[src/rtl/pic24_icsp_pkg.sv]
// Shared types and opcode constants for the PIC24 ICSP command sequencer and its step table.
package pic24_icsp_pkg;

    typedef enum logic [1:0] {
        OP_SIX    = 2'd0,
        OP_REGOUT = 2'd1,
        OP_READ   = 2'd2,
        OP_RSTVEC = 2'd3
    } op_t;

    typedef enum logic [1:0] {
        S_WAIT_ENG = 2'd0,
        S_IDLE     = 2'd1,
        S_ISSUE    = 2'd2,
        S_WAIT     = 2'd3
    } state_t;

    localparam logic CMD_SIX    = 1'b0;
    localparam logic CMD_REGOUT = 1'b1;

    localparam logic [23:0] NOP          = 24'h000000;
    localparam logic [23:0] TBLRDL_W6_W7 = 24'hBA0B96;
    localparam logic [23:0] MOV_LIT_BASE = 24'h200000;

    localparam logic [3:0] REG_W0 = 4'd0;
    localparam logic [3:0] REG_W6 = 4'd6;
    localparam logic [3:0] REG_W7 = 4'd7;

    typedef struct packed {
        logic        cmd;
        logic [23:0] instr;
        logic        last;
    } step_t;

    // MOV #lit16,Wn encodes as {4'h2, lit16, reg}
    function automatic logic [23:0] mov_lit(input logic [15:0] lit16, input logic [3:0] rg);
        return MOV_LIT_BASE | {4'h0, lit16, rg};
    endfunction

endpackage

[src/rtl/pic24_icsp_steprom.sv]
// Combinational step table: maps (op, step, addr, instr) to the engine command, opcode and last-step flag.
module pic24_icsp_steprom
    import pic24_icsp_pkg::*;
#(
    parameter logic [15:0] VISI_ADDR    = 16'h0784,
    parameter logic [23:0] TBLPAG_MOVOP = 24'h8802A0,
    parameter logic [23:0] RESET_VECTOR = 24'h040200
) (
    input  op_t         op,
    input  logic [3:0]  step,
    input  logic [23:0] addr,
    input  logic [23:0] instr,
    output step_t       entry
);

    logic [15:0] addr_lo;

    // program-memory word addresses are even; bit 0 is dropped
    assign addr_lo = addr[15:0] & 16'hFFFE;

    always_comb begin
        entry = '{cmd: CMD_SIX, instr: NOP, last: 1'b0};
        case (op)
            OP_SIX: begin
                entry.instr = instr;
                entry.last  = 1'b1;
            end
            OP_REGOUT: begin
                if (step == 4'd0) entry.cmd  = CMD_REGOUT;
                else              entry.last = 1'b1;
            end
            OP_RSTVEC: begin
                if (step == 4'd0) entry.instr = RESET_VECTOR;
                else              entry.last  = 1'b1;
            end
            OP_READ: begin
                case (step)
                    4'd0:    entry.instr = mov_lit({8'h00, addr[23:16]}, REG_W0);
                    4'd1:    entry.instr = TBLPAG_MOVOP;
                    4'd2:    entry.instr = mov_lit(addr_lo, REG_W6);
                    4'd3:    entry.instr = mov_lit(VISI_ADDR, REG_W7);
                    4'd5:    entry.instr = TBLRDL_W6_W7;
                    4'd8:    entry.cmd   = CMD_REGOUT;
                    4'd9:    entry.last  = 1'b1;
                    default: entry.instr = NOP;
                endcase
            end
            default: entry = '{cmd: CMD_SIX, instr: NOP, last: 1'b1};
        endcase
    end

endmodule

[src/rtl/pic24_icsp_sequencer.sv]
// Expands host requests into paced ICSP engine SIX/REGOUT steps and returns REGOUT data as a one-cycle pulse.
module pic24_icsp_sequencer
    import pic24_icsp_pkg::*;
#(
    parameter logic [15:0] VISI_ADDR    = 16'h0784,
    parameter logic [23:0] TBLPAG_MOVOP = 24'h8802A0,
    parameter logic [23:0] RESET_VECTOR = 24'h040200
) (
    input  logic        clk,
    input  logic        rst,
    input  logic        req_valid,
    output logic        req_ready,
    input  logic [1:0]  req_op,
    input  logic [23:0] req_addr,
    input  logic [23:0] req_instr,
    output logic        rsp_valid,
    output logic [15:0] rsp_data,
    output logic        busy,
    output logic [23:0] eng_instr,
    output logic        eng_cmd,
    output logic        eng_valid,
    input  logic        eng_ready,
    input  logic        eng_dvalid,
    input  logic [15:0] eng_dout
);

    state_t      state;
    logic        eng_rdy_flag;
    op_t         op_q;
    logic [23:0] addr_q;
    logic [23:0] instr_q;
    logic [3:0]  step;
    step_t       entry;
    logic        rdy_now;

    pic24_icsp_steprom #(
        .VISI_ADDR    (VISI_ADDR),
        .TBLPAG_MOVOP (TBLPAG_MOVOP),
        .RESET_VECTOR (RESET_VECTOR)
    ) u_steprom (
        .op    (op_q),
        .step  (step),
        .addr  (addr_q),
        .instr (instr_q),
        .entry (entry)
    );

    // react to the ready pulse in the same cycle so rsp_valid trails it by one cycle
    assign rdy_now = eng_rdy_flag | eng_ready;

    always_ff @(posedge clk or posedge rst) begin
        if (rst) begin
            state        <= S_WAIT_ENG;
            eng_rdy_flag <= 1'b0;
            op_q         <= OP_SIX;
            addr_q       <= '0;
            instr_q      <= '0;
            step         <= '0;
            req_ready    <= 1'b0;
            rsp_valid    <= 1'b0;
            rsp_data     <= '0;
            busy         <= 1'b0;
            eng_instr    <= '0;
            eng_cmd      <= 1'b0;
            eng_valid    <= 1'b0;
        end else begin
            rsp_valid <= 1'b0;
            if (eng_valid)      eng_rdy_flag <= 1'b0;
            else if (eng_ready) eng_rdy_flag <= 1'b1;

            case (state)
                S_WAIT_ENG: begin
                    if (rdy_now) begin
                        req_ready <= 1'b1;
                        state     <= S_IDLE;
                    end
                end
                S_IDLE: begin
                    if (req_valid) begin
                        op_q      <= op_t'(req_op);
                        addr_q    <= req_addr;
                        instr_q   <= req_instr;
                        step      <= '0;
                        req_ready <= 1'b0;
                        busy      <= 1'b1;
                        state     <= S_ISSUE;
                    end
                end
                S_ISSUE: begin
                    eng_valid <= 1'b1;
                    eng_cmd   <= entry.cmd;
                    eng_instr <= entry.instr;
                    state     <= S_WAIT;
                end
                S_WAIT: begin
                    eng_valid <= 1'b0;
                    if (eng_cmd == CMD_REGOUT && eng_dvalid) rsp_data <= eng_dout;
                    // a flag left over from before the issue is ignored while eng_valid is still high
                    if (!eng_valid && rdy_now) begin
                        if (entry.last) begin
                            rsp_valid <= (op_q == OP_REGOUT) || (op_q == OP_READ);
                            busy      <= 1'b0;
                            req_ready <= 1'b1;
                            state     <= S_IDLE;
                        end else begin
                            step  <= step + 4'd1;
                            state <= S_ISSUE;
                        end
                    end
                end
                default: state <= S_WAIT_ENG;
            endcase
        end
    end

endmodule

[config.mk]
export PLATFORM = ihp-sg13g2
export DESIGN_NAME = pic24_icsp_sequencer
export DESIGN_NICKNAME = d
export VERILOG_FILES = /design/src/rtl/pic24_icsp_pkg.sv /design/src/rtl/pic24_icsp_steprom.sv /design/src/rtl/pic24_icsp_sequencer.sv
export SDC_FILE = /design/constraint.sdc
export NUM_CORES = 1
export LEC_CHECK = 0
export ABC_AREA = 0
export BUFFER_PORTS_ARGS = -buffer_cell sg13g2_buf_2
export CAP_MARGIN = 20
export CORE_AREA = 30 30 176 179
export DETAILED_ROUTE_END_ITERATION = 7
export DIE_AREA = 0 0 206 209
export RECOVER_POWER = 50
export SYNTH_ARGS = -nofsm -noshare
export SYNTH_HDL_FRONTEND = slang
export SYNTH_HIERARCHICAL = 1
export SYNTH_SLANG_ARGS = --single-unit
export TNS_END_PERCENT = 30
[constraint.sdc]
create_clock -name clk -period 2.1 [get_ports clk]
set_input_delay 0.105 -clock clk [delete_from_list [all_inputs] [get_ports clk]]
set_output_delay 0.105 -clock clk [all_outputs]
set_load 0.005 [all_outputs]
==> results of run 1 <==
-- worst max path at each step --
stage / slack (ns) / from / to
floorplan: 0.05 / rst / addr_q[10]$_DFFE_PP0P_
global placement: 0.69 / op_q[1]$_DFFE_PP0P_ / eng_instr[2]$_DFFE_PP0P_
detailed placement: 0.62 / step[1]$_DFFE_PP0P_ / step[3]$_DFFE_PP0P_
CTS: 0.61 / step[1]$_DFFE_PP0P_ / step[3]$_DFFE_PP0P_
global route: 0.46 / step[1]$_DFFE_PP0P_ / step[3]$_DFFE_PP0P_
finish: 0.57 / step[1]$_DFFE_PP0P_ / step[3]$_DFFE_PP0P_
-- routing by layer --
layer	share of wire (%)	vias up	global-route usage, %
Metal1	-	1790	-
Metal2	57	1548	14.78
Metal3	42	39	8.716
Metal4	0.89	0	0.03002
Metal5	0	-	0
-- worst max-delay path: cells and delay by family, from the launching register on --
kind            cells  cell delay, ns
compound gates      1            0.12
buf+inv             2            0.32
flops               1            0.23
simple gates        6            0.74
-- flip-flops by register name (all words and copies together) (netlist names) --
| name | flops |
|---|---|
| step | 4 |
| addr_q | 23 |
| op_q | 2 |
| eng_rdy_flag | 1 |
| busy | 1 |
| eng_instr | 24 |
| state | 2 |
| rsp_valid | 1 |
| rsp_data | 16 |
| eng_cmd | 1 |
| instr_q | 24 |
| req_ready | 1 |
| eng_valid | 1 |
-- per-stage QoR --
stage	cell area [sq um]	worst slack [ns]	power, mW
6_report	11100	0.5653	7.879
5_1_grt	11100	0.4552	8.280
4_1_cts	11140	0.6078	8.037
3_5_place_dp	9355	0.6177	6.205
3_3_place_gp	9355	0.6946	6.127
2_1_floorplan	8295	0.04875	5.572
-- what timing repair did --
item | 4_1_cts | 5_1_grt
endpoints found under the setup margin | 0 | 0
hold buffers | 60 | 2
endpoints found under the hold margin | 60 | 2
-- cells in the final DEF (no fill, tap or decap), drive strengths merged, types with 5 or more instances in the layout --
cell / count
a21o: 10
a21oi: 12
a221oi: 5
a22oi: 5
buf: 180
dfrbpq: 101
dlygate4sd3: 62
inv: 28
mux2: 95
nand2: 13
nand2b: 13
nor2: 17
nor3: 10
o21ai: 13
-- layout make-up --
cell class,instances,area [sq um]
fillers,1198,10350
flip-flops and latches,101,4948
multi-input cells,216,2918
repair buffers,225,2328
clock buffers,17,749.3
inverters,17,92.53
clock inverters,11,59.88
-- where the power goes --
group | switching (mW) | internal, mW
Combinational | 0.870 | 1.11
Sequential | 0.325 | 3.85
Clock | 0.568 | 1.16
==> out/results.tsv, run 1 <==
stage	metric	value	unit
worst_setup_path	path_class	flop to flop	
floorplan	rows	39	
route	detail_route.wl_per_cell	31.18	um
sta	clock.fmax	0.6516	GHz
status	violations	max-fanout violations	
sta	post-route-period-util	73.08	%
worst_setup_path	r2r_end	step[3]$_DFFE_PP0P_	
final_layout	finalNetCount	649	
sta	setup_violations	0	
route	metal2_length	10510	um
final_layout	utilization	51.75	%
sta	fin_crit	1.535	ns
sta	tightest_slew	0.4653	ns
worst_hold_path	hold_end	instr_q[11]$_DFFE_PP0P_	
grt	grt_use_total	5.734	%
worst_setup_path	crit-reg2reg-launch	step[1]$_DFFE_PP0P_	
worst_setup_path	worst-r2r-cell-count	9	
sta	drv_fanout	1	
worst_hold_path	min_from	req_instr[11]	
clocking	cts_tree	done	
final_layout	drive_gt1_share	16.52	%
clocking	clockRootBuffer	buf_8	
floorplan	fp.dieW	206	um
route	final_antenna_net_count	0	
floorplan	dieArea	43050	sq um
pwr	peakVddDrop	5.836	mV
route	vias_per_cell	5.753	
sta	slew_headroom	81.44	%
clocking	clk_latency	0.30	ns
final_layout	finalNonFillerCells	587	
route	drtPass1Iterations	4	
floorplan	nWellTaps	0	
worst_setup_path	cp_max_fo	8	
clocking	cts.path.max_buffers	2	
sta	whs	0.01319	ns
worst_setup_path	crit_chain	buf_1, nor3_1, a21oi_1, nor2_1, nor2_1, inv_1, nand4_1, nand3b_1, nand3b_1	
route	dr_wl_metal4	163	um
place	dp_hpwl	14250	um
pwr	power.density	710.2	nW/um^2
worst_setup_path	crit_path_max_incr_delay	0.23	ns
status	status	finished with violations	
worst_hold_path	min_path_cells	2	
worst_setup_path	endpoint_kind	flop	
logic_synthesis	synthesis.nets	424	
sta	finalSetupTns	0	ns
clocking	path_clk_slew	0.03	ns
route	drc_errors	0	
place	portBuffers	114	
worst_setup_path	reg2reg_setup_slack	0.57	ns
worst_setup_path	start_kind	flop	
worst_hold_path	hp-class	input pin to flop	
place	place_congestion	0.5127	
clocking	postCtsSetupBuffers	0	
sta	skew	0.008908	ns
clocking	cts_buffers	17	
route	drtIter0Drc	158	
clocking	ctsResizeCount	0	
logic_synthesis	netlist_instances	353	
place	dp.cells	497	
clocking	htree_levels	4	
floorplan	initial_utilization	38.69	%
final_layout	syn_to_final_growth	33.75	%
floorplan	core_area	21440	sq um
floorplan	pin_count	116	
sta	hold_viol	0	
floorplan	die-height	209	um
logic_synthesis	ys_warn_count	4	
run	drv_cap	0	
grt	grt_max_degree	17	
final_layout	diodes	0	
route	num_vias	3377	
grt	antenna_found_initial	0	
logic_synthesis	synth_area_per_cell	23.50	sq um
pwr	leakage	730.4	nW
worst_setup_path	slowest_stage	dfrbpq_1	
grt	grt_pass1_wl	27710	um
worst_setup_path	cp.arrival	1.70	ns
clocking	cts_sinks	101	
worst_setup_path	required	2.27	ns
route	metal3_length	7634	um
logic_synthesis	synth_area	8295	sq um
sta	maxSlewViolCount	0	
route	totalWireLength	18300	um
grt	grt_pass1_vias	3794	
sta	rsz0062_at_grt	no	
grt	grt_overflow_total	0	
No activity file was read; power rests on OpenSTA's default activity.
==> inputs of run 2 (changes only) <==
clock period = 1.6 ns   (was 2.1 ns; I/O delays follow)
==> out/results.tsv, run 2 (synthesis gave the netlist of run 1 again) <==
stage	metric	value	unit	change
floorplan	dieArea	43050	sq um	unchanged
final_layout	utilization	52.56	%	+0.81 points
clocking	cts_buffers	17		unchanged
pwr	power.density	925.2	nW/um^2	+30%
final_layout	diodes	0		unchanged
clocking	path_clk_slew	0.03	ns	about the same
grt	antenna_found_initial	0		unchanged
place	dp_hpwl	13630	um	-4.4%
route	final_antenna_net_count	0		unchanged
route	drc_errors	0		unchanged
sta	rsz0062_at_grt	no		
sta	post-route-period-util	80.71	%	+7.6 points
final_layout	reg_top3	eng_instr x24, instr_q x24, addr_q x23		
worst_setup_path	endpoint_kind	flop		
floorplan	fp.dieW	206	um	unchanged
final_layout	regArea	4948	sq um	unchanged
status	violations	max-fanout violations		
sta	maxSlewViolCount	0		unchanged
worst_setup_path	start_kind	flop		
floorplan	core_area	21440	sq um	unchanged
floorplan	rows	39		unchanged
clocking	ctsHoldBuffers	65		+8.3%
grt	grt_pass1_wl	26950	um	-2.8%
clocking	cts_tree	done		
floorplan	initial_utilization	38.69	%	unchanged
worst_setup_path	cp.arrival	1.47	ns	-0.23 ns
place	portBuffers	114		unchanged
worst_setup_path	required	1.78	ns	-0.49 ns
final_layout	mostFrequentLayoutCells	dfrbpq_1 (101), buf_2 (98), mux2_1 (95)		
place	placed_area	9440	sq um	+0.91%
sta	skew	0.003230	ns	-0.005677 ns
final_layout	finalNetCount	653		+0.62%
worst_hold_path	hp-class	input pin to flop		
clocking	clockRootBuffer	buf_8		
sta	whs	0.07330	ns	+0.06012 ns
route	drtPass1Iterations	4		unchanged
sta	tightest_slew	0.4222	ns	-0.04307 ns
worst_setup_path	cp_max_fo	8		unchanged
pwr	leakage	732.1	nW	+0.24%
clocking	ctsResizeCount	0		unchanged
sta	setup_violations	0		unchanged
grt	grt_max_degree	17		unchanged
sta	finalSetupTns	0	ns	unchanged
status	status	finished with violations		
sta	hold_viol	0		unchanged
worst_setup_path	crit_start	step[0]$_DFFE_PP0P_		
final_layout	drive_gt1_share	21.49	%	+5.0 points
final_layout	syn_to_final_growth	35.85	%	
clocking	htree_levels	4		unchanged
place	place_congestion	0.5257		+2.5%
route	detail_route.wl_per_cell	30.07	um	-3.6%
grt	grt_overflow_total	0		unchanged
final_layout	n_fill_cell	1153		-3.8%
grt	grt_pass1_vias	3726		-1.8%
route	drtIter0Drc	132		-16%
pwr	peakVddDrop	16.71	mV	+190%
sta	clock.fmax	0.7744	GHz	+19%
route	vias_per_cell	5.729		-0.41%
worst_setup_path	path_class	flop to flop		
clocking	postCtsSetupBuffers	0		unchanged
final_layout	fin_area	11270	sq um	+1.6%
clocking	cts.path.max_buffers	2		unchanged
sta	drv_fanout	1		unchanged
grt	grt_use_total	5.613	%	-0.12 points
floorplan	nWellTaps	0		unchanged
worst_setup_path	crit-reg2reg-launch	step[0]$_DFFE_PP0P_		
sta	slew_headroom	83.16	%	+1.7 points
route	num_vias	3386		+0.27%
final_layout	layout_commonest_cell	dfrbpq_1		
clocking	clk_latency	0.30	ns	about the same
floorplan	pin_count	116		unchanged
final_layout	multi_input_area	2918	sq um	unchanged
sta	fin_crit	1.291	ns	-0.2433 ns
clocking	cts_sinks	101		unchanged
floorplan	die-height	209	um	unchanged
worst_hold_path	min_from	req_valid		
run	drv_cap	0		unchanged
route	totalWireLength	17770	um	-2.9%
==> run 2: cell types whose count changed in the layout (fill, tap and decap cells not counted), sizes merged <==
cell         change
dlygate4sd3      +3
buf              +1
==> run 2: report_power, final <==
group / total, mW / switching (mW) / internal [mW]
combinational: 2.69 / 1.12 / 1.57
sequential: 5.47 / 0.423 / 5.05
clock: 2.27 / 0.749 / 1.52
==> run 2: worst paths after layout <==
path                            slack [ns]  cells after the start                   endpoint
worst min register to register        0.31                      2      req_ready$_DFFE_PP0P_
min in group asynchronous             0.25                      3  eng_instr[11]$_DFFE_PP0P_
max in group asynchronous             1.00                      4           busy$_DFFE_PP0P_
worst max-delay path                  0.31                      7  eng_instr[17]$_DFFE_PP0P_
worst max register to register        0.31                      7  eng_instr[17]$_DFFE_PP0P_
worst min-delay path                  0.07                      4      req_ready$_DFFE_PP0P_
==> run 2: area by class of cell <==
| type | instances | share of cell area [%] |
|---|---|---|
| Inverter | 17 | 0.8211 |
| Sequential cell | 101 | 43.91 |
| Clock buffer | 17 | 6.650 |
| Timing Repair Buffer | 229 | 22.20 |
| Clock inverter | 11 | 0.5313 |
| Multi-Input combinational cell | 216 | 25.89 |
==> run 2: stage by stage <==
step | setup WS, ns | power [mW] | cells
global placement | 0.3589 | 8.105 | 498
CTS | 0.3128 | 10.57 | 591
detailed placement | 0.3345 | 8.161 | 498
finish | 0.3086 | 10.43 | 591
floorplan | 0.4289 | 7.300 | 353
global route | 0.1848 | 10.93 | 591
==> run 2: layer usage <==
layer	vias up	share of wire [%]	wire [um]	GRT usage (%)
Metal1	1791	-	-	-
Metal2	1573	57	10170	14.39
Metal3	22	42	7500	8.619
Metal4	0	0.56	99	0
Metal5	-	0	0	0
==> run 2: critical path, cell delays in order (launching register included) <==
cell and delay (ns):
dfrbpq_1 0.20, buf_1 0.19, nand2b_1 0.13, nor4_2 0.25, buf_1 0.20, a221oi_1 0.06
inv_1 0.05, mux2_1 0.10
==> inputs of run 3 (changes only) <==
clock period = 1.3 ns   (was 1.6 ns; I/O delays follow)
==> out/results.tsv, run 3 (synthesis gave the netlist of run 1 again) <==
stage	metric	value	unit	change
status	status	finished with violations		
status	violations	max-fanout violations		
place	dp_hpwl	13900	um	+2.0%
route	drtPass1Iterations	4		unchanged
worst_setup_path	cp_max_fo	7		-1
floorplan	fp.dieW	206	um	unchanged
sta	post-route-period-util	92.08	%	+11 points
final_layout	drive_gt1_share	22.52	%	+1.0 points
worst_setup_path	reg2reg_setup_slack	0.10	ns	-0.21 ns
sta	drv_fanout	1		unchanged
route	dr_wl_metal4	191	um	+93%
sta	slew_headroom	89.57	%	+6.4 points
route	drc_errors	0		unchanged
grt	grt_use_total	5.680	%	+0.067 points
grt	grt_pass1_wl	27520	um	+2.1%
sta	tightest_slew	0.2615	ns	-0.1607 ns
worst_setup_path	cp.arrival	1.38	ns	-0.09 ns
pwr	power.density	1137	nW/um^2	+23%
sta	setup_violations	0		unchanged
floorplan	core_area	21440	sq um	unchanged
worst_setup_path	crit-reg2reg-launch	step[1]$_DFFE_PP0P_		
sta	fin_crit	1.197	ns	-0.09436 ns
floorplan	dieArea	43050	sq um	unchanged
clocking	postCtsSetupBuffers	0		unchanged
grt	antenna_found_initial	0		unchanged
pwr	peakVddDrop	10.07	mV	-40%
final_layout	layout_commonest_cell	buf_2		
sta	clock.fmax	0.8354	GHz	+7.9%
grt	grt_max_degree	17		unchanged
worst_setup_path	worst-r2r-cell-count	6		-1
final_layout	n_fill_cell	1159		+0.52%
sta	rsz0062_at_grt	no		
floorplan	rows	39		unchanged
sta	skew	0.01587	ns	+0.01264 ns
grt	grt_pass1_vias	3784		+1.6%
floorplan	nWellTaps	0		unchanged
worst_hold_path	hp-class	input pin to flop		
clocking	cts_tree	done		
route	totalWireLength	18160	um	+2.2%
pwr	leakage	727.6	nW	-0.62%
clocking	clk_latency	0.30	ns	about the same
grt	grt_overflow_total	0		unchanged
place	portBuffers	114		unchanged
worst_setup_path	endpoint_kind	flop		
clocking	cts_buffers	17		unchanged
final_layout	diodes	0		unchanged
sta	maxSlewViolCount	0		unchanged
clocking	cts.path.max_buffers	2		unchanged
route	num_vias	3393		+0.21%
pwr	p_total	12.87	mW	+23%
route	drtIter0Drc	118		-11%
route	final_antenna_net_count	0		unchanged
worst_hold_path	min_path_cells	4		unchanged
final_layout	mostFrequentLayoutCells	buf_2 (99), dfrbpq_1 (98), mux2_1 (95)		
clocking	cts_sinks	101		unchanged
sta	hold_viol	0		unchanged
place	place_congestion	0.5254		about the same
worst_hold_path	hold_end	req_ready$_DFFE_PP0P_		
floorplan	pin_count	116		unchanged
worst_setup_path	r2r_end	eng_instr[15]$_DFFE_PP0P_		
route	vias_per_cell	5.703		-0.47%
floorplan	die-height	209	um	unchanged
worst_hold_path	min_from	req_valid		
sta	finalSetupTns	0	ns	unchanged
worst_setup_path	start_kind	flop		
floorplan	initial_utilization	38.69	%	unchanged
run	drv_cap	0		unchanged
final_layout	finalNetCount	657		+0.61%
worst_setup_path	required	1.49	ns	-0.29 ns
clocking	clockRootBuffer	buf_8		
route	metal2_length	10360	um	+1.8%
clocking	htree_levels	4		unchanged
final_layout	syn_to_final_growth	36.44	%	
worst_setup_path	path_class	flop to flop		
clocking	path_clk_slew	0.03	ns	about the same
final_layout	reg_top3	eng_instr x24, instr_q x24, addr_q x23		
route	metal3_length	7614	um	+1.5%
route	detail_route.wl_per_cell	30.52	um	+1.5%
run 3: report_power, final:
group          total (mW)  internal (mW)  switching (mW)
sequential           6.78           6.22           0.559
clock                2.79           1.87           0.925
combinational        3.30           1.93            1.36
total                12.9           10.0            2.85
run 3: per-layer routing:
layer / global-route usage (%) / share of wire [%] / vias to the layer above
Metal2: 14.49 / 57 / 1564
Metal3: 8.708 / 42 / 28
Metal5: 0 / 0 / -
Metal4: 0.09007 / 1.1 / 0
Metal1: - / - / 1801
run 3: worst max-delay path, cell delays in order (launching register included):
cell and delay [ns]:
dfrbpq_1 0.22, buf_1 0.21, inv_1 0.10, nor3_2 0.25, a22oi_1 0.15, inv_1 0.07, mux2_1 0.10
run 3: worst max-delay path by stage:
stage | slack (ns) | endpoint | from
global route | 0.04 | eng_instr[18]$_DFFE_PP0P_ | step[1]$_DFFE_PP0P_
floorplan | 0.14 | addr_q[10]$_DFFE_PP0P_ | rst
finish | 0.10 | eng_instr[15]$_DFFE_PP0P_ | step[1]$_DFFE_PP0P_
detailed placement | 0.07 | step[3]$_DFFE_PP0P_ | step[2]$_DFFE_PP0P_
global placement | 0.12 | step[3]$_DFFE_PP0P_ | step[2]$_DFFE_PP0P_
CTS | 0.04 | step[3]$_DFFE_PP0P_ | step[2]$_DFFE_PP0P_
run 3: through the flow:
| step | setup slack, ns | instances | hold WS [ns] | utilization (%) | cell area, sq um |
|---|---|---|---|---|---|
| 3_5_place_dp | 0.06987 | 502 | 0.2556 | 44.27 | 9491 |
| 6_report | 0.1030 | 595 | 0.05554 | 52.79 | 11320 |
| 3_3_place_gp | 0.1213 | 502 | 0.2543 | 44.27 | 9491 |
| 5_1_grt | 0.03854 | 595 | 0.06827 | 52.79 | 11320 |
| 4_1_cts | 0.04211 | 595 | 0.01766 | 52.99 | 11360 |
| 2_1_floorplan | 0.1410 | 353 | 0.1941 | - | 8297 |
run 3: layout make-up:
type                    instances  area (sq um)  area share (%)
clock inverters                11         59.88          0.5290
repair buffers                233          2533           22.38
clock buffers                  17         749.3           6.621
multi-input cells             216          2928           25.87
inverters                      17         94.35          0.8336
flip-flops and latches        101          4953           43.76
run 3: timing repair:
action / CTS / global route
endpoints found under the setup margin: 0 / 5
endpoints found under the hold margin: 65 / 0
hold buffers: 65 / 0
resized for setup: 0 / 6
